$ cat src/rtl/dispatch_pkg.sv
// Shared types and constants for the 3:8 dispatch path.
// Latency: n/a (package only).
// Backpressure: n/a (package only).
package dispatch_pkg;

  localparam int NCH    = 8;
  localparam int CODE_W = 3;

  // IDLE waits for a code; DRIVE holds a one-hot request until ack or expiry.
  typedef enum logic [0:0] {
    IDLE  = 1'b0,
    DRIVE = 1'b1
  } state_t;

endpackage

$ cat src/rtl/decoder3_8.sv
// Combinational 3-bit code to 8-bit one-hot decoder.
// Latency: 0 cycles (pure combinational).
// Backpressure: none, no handshake.
module decoder3_8
  import dispatch_pkg::*;
(
  input  logic [CODE_W-1:0] code,
  output logic [NCH-1:0]    onehot
);

  // Exactly one bit set, selected by code.
  always_comb begin
    onehot       = '0;
    onehot[code] = 1'b1;
  end

endmodule

$ cat src/rtl/decoder3_8_dispatch.sv
// Accepts a channel code, drives a registered one-hot request until ack or timeout.
// Latency: out_req valid 1 edge after accept; ack sampled returns to idle on that edge.
// Backpressure: in_ready low while a request is outstanding; upstream must hold code/valid.
module decoder3_8_dispatch
  import dispatch_pkg::*;
#(
  parameter int TIMEOUT = 15,
  parameter int CNT_W   = 8
)
(
  input  logic              clk,
  input  logic              rst_n,
  input  logic [CODE_W-1:0] in_code,
  input  logic              in_valid,
  output logic              in_ready,
  output logic [NCH-1:0]    out_req,
  input  logic [NCH-1:0]    out_ack,
  output logic              busy,
  output logic              timeout_err,
  output logic [CNT_W-1:0]  dispatch_cnt
);

  // Timer is wide enough for the full legal TIMEOUT range (1..255).
  localparam int               TMR_W    = 8;
  localparam logic [TMR_W-1:0] TMR_LAST = TMR_W'(TIMEOUT - 1);

  state_t            state;
  logic [CODE_W-1:0] code_q;
  logic [CODE_W-1:0] dec_code;
  logic [NCH-1:0]    dec_onehot;
  logic [TMR_W-1:0]  timer;
  logic              accept;
  logic              ack_sel;

  assign in_ready = (state == IDLE);
  assign busy     = (state == DRIVE);
  assign accept   = in_valid && in_ready;

  // One decoder serves both jobs: while idle it forms the next request from
  // in_code; while driving it re-decodes the captured code, which equals
  // out_req, to pick the single acknowledge bit that matters.
  assign dec_code = busy ? code_q : in_code;

  decoder3_8 u_dec (
    .code   (dec_code),
    .onehot (dec_onehot)
  );

  assign ack_sel = busy && (|(out_ack & dec_onehot));

  // FSM, timer, counter and output registers; ack takes priority over expiry.
  always_ff @(posedge clk or negedge rst_n) begin
    if (!rst_n) begin
      state        <= IDLE;
      out_req      <= '0;
      timeout_err  <= 1'b0;
      dispatch_cnt <= '0;
      code_q       <= '0;
      timer        <= '0;
    end else begin
      timeout_err <= 1'b0;
      case (state)
        IDLE: begin
          if (accept) begin
            code_q  <= in_code;
            out_req <= dec_onehot;
            timer   <= '0;
            state   <= DRIVE;
          end
        end
        DRIVE: begin
          timer <= timer + TMR_W'(1);
          if (ack_sel) begin
            out_req      <= '0;
            dispatch_cnt <= dispatch_cnt + CNT_W'(1);
            state        <= IDLE;
          end else if (timer == TMR_LAST) begin
            out_req     <= '0;
            timeout_err <= 1'b1;
            state       <= IDLE;
          end
        end
        default: state <= IDLE;
      endcase
    end
  end

endmodule
$ cat config.mk
export PLATFORM = asap7
export DESIGN_NAME = decoder3_8_dispatch
export DESIGN_NICKNAME = d
export VERILOG_FILES = /design/src/rtl/dispatch_pkg.sv /design/src/rtl/decoder3_8.sv /design/src/rtl/decoder3_8_dispatch.sv
export SDC_FILE = /design/constraint.sdc
export NUM_CORES = 1
export LEC_CHECK = 0
export ABC_AREA = 1
export BUFFER_PORTS_ARGS = -buffer_cell BUFx2_ASAP7_75t_R
export CORE_MARGIN = 1.5
export CORE_UTILIZATION = 57
export CORNER = BC
export DETAILED_ROUTE_END_ITERATION = 16
export GPL_ROUTABILITY_DRIVEN = 0
export GPL_TIMING_DRIVEN = 0
export MAX_ROUTING_LAYER = M5
export PLACE_DENSITY = 0.85
export REMOVE_ABC_BUFFERS = 1
export SLEW_MARGIN = 20
export SYNTH_ARGS = -nofsm -noshare
export SYNTH_HDL_FRONTEND = slang
export SYNTH_SLANG_ARGS = --single-unit
$ cat constraint.sdc
# times in ps, capacitances in fF
create_clock -name clk -period 250 [get_ports clk]
set_input_delay 12.5 -clock clk [delete_from_list [all_inputs] [get_ports clk]]
set_output_delay 12.5 -clock clk [all_outputs]
set_load 1 [all_outputs]
==> run summary, run 1 <==
CTS Buf Count - 5
max_slew headroom - 0.7469
minimum clock period - 241.1 ps
Final nets - 292
Yosys warning count - 1
commonest non-fill, non-tap cell in the layout - BUFx2
Total Wirelength - 455 um
H-tree depth - 2
io pins - 33
share of post-route cells with drive strength above 1 - 0.2903
vias in the first global route - 1878
routed length on M3 - 221 um
Initial Util - 0.5824
largest net degree at the start of global routing - 27
worst vdd ir - 7.761 mV
sequential-to-total area share from yosys stat - 0.4078
Root Driver - BUFx2
Clock Sinks - 29
M2 Wirelength - 160 um
DR iter-0 viols - 36
RSZ-0062 raised after global routing - no
WHS - 2.332 ps
Layout fillers - 253
synthesized area - 26.96 um^2
clock buffer depth - 2
fin. max-slew vios - 0
register clock-pin slew on the reported worst setup and hold paths - 22 ps
Die ar. - 97.56 um^2
Crit. End Element - flip-flop
Hold Vio Cnt, Final - 0
# setup viols final - 0
Vias - 1857
Worst Path Arrival - 266 ps
first-pass GRT wire length - 780 um
drt first pass iters - 2
status - finished clean
n_diodes - 0
number of distinct library cells after synthesis - 21
design area - 33.62 um^2
worst path required time - 275 ps
Post-Syn Instances - 202
residual DRC count - 0
CP Max Fanout - 9
CP Class - flip-flop to flip-flop
Cell Pwr Density - 29720 mW/mm^2
M4 Wirelength - 43 um
fmax - 4.148 GHz
die width - 9.877 um
Mapped Avg Cell Area - 0.1335 um^2
core area - 46.29 um^2
Post-DP HPWL - 341.7 um
area added between synthesis and finish - 24.72%
CTS tree - built
Leakage - 16.73 nW
vias per cell - 5.644
clk_skew - 3.495 ps
IO Port Bufs - 32
Avg WL per Cell - 1.383 um
fin crit share - 0.9643
dpl cell area - 31.54 um^2
Detail Route Antenna Nets - 0
reg-to-reg slack, setup - 9 ps
Worst-Skew Late Latency - 37 ps
total gr overflow - 0
Worst-Margin Slew - 80.99 ps
Global Route Usage Sum - 0.07929
die height - 9.877 um
commonest cells after routing, fill and taps aside - 45 x BUFx2, 35 x INVx1, 29 x DFFASRHQNx1, 29 x TIEHIx1, 28 x NAND2x1
worst min-delay path category - input port to flip-flop
Seq cells post-synth - 29
number of placement rows - 25
post-cts resize count - 0
Max-cap violations - 0
crit path launch type - flip-flop
## logic make-up (layout without fill, tap and decap cells)
| logic type | after synthesis | after routing | synth area share |
|---|---|---|---|
| xor gates and xnor gates | 8 | 8 | 0.04759 |
| other | 1 | 29 | 0.001622 |
| DFF | 29 | 29 | 0.4078 |
| AOI/OAI and AO/OA | 45 | 45 | 0.1833 |
| and+or+nand+nor | 79 | 79 | 0.2845 |
| buffers and inverters | 40 | 89 | 0.07518 |
## cell usage after synthesis, drive strengths merged
| cell | number | area, um^2 |
|---|---|---|
| AND2 | 2 | 0.1750 |
| AND3 | 10 | 0.8748 |
| AND4 | 3 | 0.3062 |
| AO21 | 8 | 0.6998 |
| AOI21 | 10 | 1.166 |
| BUF | 4 | 0.4374 |
| DFFASRHQN | 29 | 10.99 |
| INV | 36 | 1.589 |
| NAND2 | 35 | 3.470 |
| NOR2 | 27 | 2.595 |
| NOR3 | 1 | 0.1604 |
| OA21 | 5 | 0.5103 |
| OAI21 | 22 | 2.566 |
| OR2 | 1 | 0.08748 |
| TIEHI | 1 | 0.04374 |
| XNOR2 | 1 | 0.1604 |
| XOR2 | 7 | 1.123 |
## path summary, 6_finish.rpt
kind                                 startpoint                           to  cells after the start
min reg2reg                timer[3]$_DFFE_PN0P_         timer[3]$_DFFE_PN0P_                      1
min in group asynchronous                 rst_n  dispatch_cnt[7]$_DFFE_PN0P_                      3
max in group asynchronous                 rst_n       out_req[6]$_DFFE_PN0P_                      4
min                                  in_code[1]        code_q[1]$_DFFE_PN0P_                      3
max reg2reg                      busy$_DFF_PN0_       out_req[0]$_DFFE_PN0P_                     11
max                              busy$_DFF_PN0_       out_req[0]$_DFFE_PN0P_                     11
## routing by layer
metal	track usage	share of wire	up-vias
M1	-	-	749
M4	0.02383	0.095	26
M5	0.03191	0.064	0
M2	0.1232	0.35	994
M7	-	0	-
M6	-	0	0
M3	0.1197	0.49	88
## where the power goes
group	internal, mW	leakage [nW]	switching, mW
clock	0.0856	0.718	0.0629
sequential	0.217	3.06	0.0454
combinational	0.229	13.0	0.359
## worst max-delay path: stages, from the launching register on
cell,delay (ps)
DFFASRHQNx1,45
BUFx6f,18
BUFx3,22
NOR2x2,9
NOR2x1,13
NOR2x1,17
OAI21x1,14
NAND2x2,17
NOR2x2,13
AOI21x1,31
NAND2x1,13
NAND2x1,10
## state kept, by name, summed over array words and instances (netlist names)
signal / count
out_req: 8
timeout_err: 1
busy: 1
code_q: 3
dispatch_cnt: 8
timer: 8
## timing repair
action	CTS	global route
setup buffers	6	0
hold buffers	7	0
hold endpoints to repair	32	0
setup endpoints to repair	21	0
## layout make-up
class                      count  area (um^2)  share of cell area
timing repair buffer          45        3.514              0.1045
sequential                    29        10.99              0.3270
multi-input combinational    132        13.89              0.4133
inverter                      36        1.589             0.04727
tie                           29        1.268             0.03773
tap                           50        1.458             0.04337
clock buffer                   8       0.9040             0.02689
## stage by stage
step	std cells	power (mW)	setup TNS [ps]	utilization	setup slack [ps]
after floorplan	226	0.7255	-669.2	-	-75.00
after global placement	308	0.8124	-1092	0.6813	-99.41
after detailed placement	308	0.8189	-1118	0.6813	-103.7
after CTS	329	1.004	0	0.7263	13.39
after global routing	329	1.037	0	0.7263	0.6678
final	329	0.9993	0	0.7263	8.926
Note: power is estimated with default switching activity, not from simulation.
==> inputs of run 2 (changes only) <==
Settings changed: BUFFER_PORTS_ARGS -buffer_cell BUFx2_ASAP7_75t_R to -buffer_cell BUFx4_ASAP7_75t_R.
==> run 2 against run 1 <==
  * Setup slack better by 4.3 ps
  * Clock skew is 0.59 ps lower
  * Combinational power increased by 7.8%
  * Worst hold slack better by 1.8 ps
  * Clock-buffer cell count unchanged
  * Largest power group unchanged
==> run summary, run 2 (synthesized netlist as in run 1, its figures left out) <==
commonest cells after routing, fill and taps aside - 35 x INVx1, 32 x BUFx4, 29 x DFFASRHQNx1, 29 x TIEHIx1, 28 x NAND2x1
Global Route Usage Sum - 0.07955
Worst-Margin Slew - 97.33 ps
core area - 46.29 um^2
residual DRC count - 0
io pins - 33
total gr overflow - 0
Initial Util - 0.5824
worst path required time - 273 ps
clk_skew - 2.905 ps
Final nets - 292
vias per cell - 5.684
Leakage - 17.95 nW
Place WS - -101.8 ps
Cell Pwr Density - 30320 mW/mm^2
Clock Sinks - 29
Total Wirelength - 463 um
CP Max Fanout - 8
uppermost layer routed - M5
CP Class - flip-flop to flip-flop
die height - 9.877 um
largest net degree at the start of global routing - 30
fmax - 4.224 GHz
Die ar. - 97.56 um^2
crit path launch type - flip-flop
Worst-Skew Late Latency - 37 ps
n_diodes - 0
die width - 9.877 um
# setup viols final - 0
Max-cap violations - 0
worst min-delay path category - input port to flip-flop
DR iter-0 viols - 14
first-pass GRT wire length - 784 um
Hold Vio Cnt, Final - 0
IO Port Bufs - 32
max_slew headroom - 0.6958
Crit. End Element - flip-flop
Worst Path Arrival - 260 ps
M2 Wirelength - 168 um
number of placement rows - 25
fin. max-slew vios - 0
Vias - 1870
Largest regs - dispatch_cnt x8, out_req x8, timer x8
CTS tree - built
Post-DP HPWL - 349.3 um
commonest non-fill, non-tap cell in the layout - INVx1
RSZ-0062 raised after global routing - no
fin crit share - 0.9470
Avg WL per Cell - 1.407 um
vias in the first global route - 1822
Root Driver - BUFx2
worst vdd ir - 6.666 mV
WHS - 4.115 ps
Total Neg Setup Slack - 0 ps
Detail Route Antenna Nets - 0
clock buffer depth - 2
area added between synthesis and finish - 28.67%
routed length on M3 - 229 um
H-tree depth - 2
post-cts resize count - 0
final setup margin - 13.24 ps
share of post-route cells with drive strength above 1 - 0.2903
M4 Wirelength - 40 um
minimum clock period - 236.8 ps
status - finished clean
register clock-pin slew on the reported worst setup and hold paths - 22 ps
CTS Buf Count - 5
drt first pass iters - 2
==> run 2: cell count changes in the layout (fill, tap and decap cells not counted) <==
cell / before / now
BUFx12: 2 / 1
BUFx6f: 2 / 3
BUFx4: 0 / 32
BUFx8: 0 / 2
BUFx2: 45 / 10
BUFx3: 3 / 4
==> run 2: final timing paths <==
path | start | end | slack, ps | cells after the start
max in group asynchronous | rst_n | timer[1]$_DFFE_PN0P_ | 212 | 3
worst min-delay path | in_code[2] | code_q[2]$_DFFE_PN0P_ | 4 | 3
worst min register to register | timer[3]$_DFFE_PN0P_ | timer[3]$_DFFE_PN0P_ | 40 | 1
worst max register to register | busy$_DFF_PN0_ | out_req[0]$_DFFE_PN0P_ | 13 | 12
min in group asynchronous | rst_n | out_req[2]$_DFFE_PN0P_ | 14 | 3
worst max-delay path | busy$_DFF_PN0_ | out_req[0]$_DFFE_PN0P_ | 13 | 12
==> run 2: through the flow <==
stage	power [mW]	utilization	cells	instance area, um^2
detailed placement	0.8499	0.7014	308	32.47
global route	1.090	0.7493	329	34.69
CTS	1.043	0.7461	328	34.54
finish	1.052	0.7493	329	34.69
floorplan	0.7255	-	226	27.75
global placement	0.8406	0.7014	308	32.47
==> run 2: area by class of cell <==
class                      count  area [um^2]
multi-input combinational    132        13.89
fill                         268        11.61
sequential                    29        10.99
timing repair buffer          45        4.534
inverter                      36        1.589
tap                           50        1.458
tie                           29        1.268
clock buffer                   8       0.9477
==> run 2: worst max-delay path, cell delays in order (launching register included) <==
cell and delay, ps:
DFFASRHQNx1 55, BUFx6f 21, BUFx3 18, NOR2x2 8, NOR2x1 13, NOR2x1 16
OAI21x1 14, NAND2x2 17, NOR2x2 13, AOI21x1 11, BUFx6f 19, NAND2x1 8
NAND2x1 8
==> run 2: what timing repair did <==
| item | in CTS | in global routing |
|---|---|---|
| endpoints found under the hold margin | 32 | 0 |
| pin swaps | 1 | 1 |
| setup endpoints to repair | 21 | 8 |
| cloned | 0 | 0 |
| hold buffers | 5 | 0 |
| setup buffers | 7 | 1 |
==> run 2: power by group <==
group,internal [mW],switching [mW],leakage [nW],total [mW]
clock,0.0895,0.0629,0.750,0.152
sequential,0.217,0.0484,3.06,0.266
combinational,0.273,0.361,14.1,0.634
total,0.579,0.472,18.0,1.05
==> run 2: metal layers <==
layer  vias to the layer above  track usage
M6                           0            -
M5                           0      0.02638
M4                          23      0.01931
M2                        1002       0.1249
M7                           -            -
M3                          96       0.1267
M1                         749            -
==> inputs of run 3 (changes only) <==
Settings changed: MAX_ROUTING_LAYER M5 to default.
==> run 3 against run 2 <==
  * Cell area unchanged
  * First-iteration DRC count grew 36%
  * Clock power barely moved
  * Via count is the same
  * Total power about the same
  * Register-to-register slack barely moved
  * Setup slack better by 0.064 ps
  * Flip-flop and latch count stayed put
  * Clock skew hardly changed
  * Global-route usage decreased by 1.8 points
  * Critical endpoint unchanged
==> run summary, run 3 (synthesized netlist as in run 1, its figures left out) <==
max_slew headroom - 0.7038
vias per cell - 5.684
number of placement rows - 25
area of the multi-input gates - 13.89 um^2
area added between synthesis and finish - 28.67%
DR iter-0 viols - 19
worst path required time - 273 ps
design area - 34.69 um^2
Root Driver - BUFx2
Total Neg Setup Slack - 0 ps
worst min-delay path category - input port to flip-flop
crit-path max cell delay - 55 ps
fin. max-slew vios - 0
Cell Pwr Density - 30320 mW/mm^2
Avg WL per Cell - 1.416 um
Layout fillers - 268
M4 Use GR - 0.02136
GR peak layer - M3
commonest cells after routing, fill and taps aside - 35 x INVx1, 32 x BUFx4, 29 x DFFASRHQNx1, 29 x TIEHIx1, 28 x NAND2x1
Die ar. - 97.56 um^2
largest net degree at the start of global routing - 30
Inst Count DP - 308
Reg area - 10.99 um^2
status - finished clean
fmax - 4.225 GHz
Total Wirelength - 466 um
die width - 9.877 um
Crit. End Element - flip-flop
Clock Sinks - 29
dpl cell area - 32.47 um^2
post-cts resize count - 0
grt M3 use - 0.1276
RSZ-0062 raised after global routing - no
CP max stage cell - DFFASRHQNx1
drt first pass iters - 2
Worst Path Arrival - 260 ps
H-tree depth - 2
Initial Util - 0.5824
residual DRC count - 0
clk_skew - 2.872 ps
commonest non-fill, non-tap cell in the layout - INVx1
Vias - 1870
# setup viols final - 0
clock buffer depth - 2
crit path launch type - flip-flop
Largest regs - dispatch_cnt x8, out_req x8, timer x8
n_diodes - 0
CP Cell Sequence - BUFx6f, BUFx3, NAND2x2, OAI21x1, NOR2x1, OAI21x1, NAND2x2, NOR2x2, AOI21x1, BUFx6f, NAND2x1, NAND2x1
CP Max Fanout - 8
CP Class - flip-flop to flip-flop
Place WS - -101.7 ps
Worst-Skew Late Latency - 37 ps
CTS tree - built
register clock-pin slew on the reported worst setup and hold paths - 21 ps
Leakage - 17.95 nW
Final nets - 292
fin cells - 329
fin crit share - 0.9468
Detail Route Antenna Nets - 0
Post-DP HPWL - 349.3 um
vias in the first global route - 1816
Worst-Margin Slew - 94.80 ps
minimum clock period - 236.7 ps
io pins - 33
final setup margin - 13.31 ps
CTS Buf Count - 5
core area - 46.29 um^2
Tot Pwr - 1.052 mW
Hold Vio Cnt, Final - 0
worst vdd ir - 6.670 mV
IO Port Bufs - 32
total gr overflow - 0
Max-cap violations - 0
share of post-route cells with drive strength above 1 - 0.2903
first-pass GRT wire length - 784 um
GR Util M2 - 0.1227
Global Route Usage Sum - 0.06116
die height - 9.877 um
==> run 3: cell counts in the layout (fill, tap and decap cells not counted) <==
No cell type changed its count.
==> run 3: cell type report <==
type	instances	area share
Tie cell	29	0.03657
Sequential cell	29	0.3169
Inverter	36	0.04582
Timing Repair Buffer	45	0.1307
Clock buffer	8	0.02732
Multi-Input combinational cell	132	0.4006
Tap cell	50	0.04203
==> run 3: power breakdown <==
| part | internal [mW] | switching, mW | leakage (nW) |
|---|---|---|---|
| combinational | 0.273 | 0.361 | 14.1 |
| clock | 0.0894 | 0.0626 | 0.750 |
| sequential | 0.217 | 0.0484 | 3.06 |
| total | 0.579 | 0.472 | 18.0 |
==> run 3: what timing repair did <==
item                                   4_1_cts  5_1_grt
endpoints found under the hold margin       32        0
pin swaps                                    1        1
hold buffers                                 5        0
setup buffers                                7        1
setup endpoints to repair                   21        8
==> run 3: through the flow <==
stage          utilization  hold WS, ps
4_1_cts             0.7461        3.180
3_3_place_gp        0.7014        22.39
2_1_floorplan            -       -4.404
5_1_grt             0.7493        2.267
3_5_place_dp        0.7014        23.00
6_report            0.7493        4.158
==> run 3: path summary, 6_finish.rpt <==
| kind | cells past startpoint | to | startpoint | slack, ps |
|---|---|---|---|---|
| setup / recovery | 12 | out_req[0]$_DFFE_PN0P_ | busy$_DFF_PN0_ | 13 |
| hold / removal | 3 | code_q[2]$_DFFE_PN0P_ | in_code[2] | 4 |
| setup reg to reg | 12 | out_req[0]$_DFFE_PN0P_ | busy$_DFF_PN0_ | 13 |
| hold reg to reg | 1 | timer[3]$_DFFE_PN0P_ | timer[3]$_DFFE_PN0P_ | 40 |
| max in group asynchronous | 3 | timer[1]$_DFFE_PN0P_ | rst_n | 213 |
| min in group asynchronous | 3 | out_req[2]$_DFFE_PN0P_ | rst_n | 15 |
==> run 3: routing by layer <==
metal	wire (um)	up-vias
M7	0	-
M6	0	0
M5	24	0
M4	43	23
M3	233	96
M2	165	1002
M1	-	749
==> run 3: worst max-delay path: cells and delay by family, from the launching register on <==
family / cells / cell delay, ps
simple gates: 6 / 70
compound gates: 3 / 36
flops: 1 / 55
buf+inv: 3 / 57
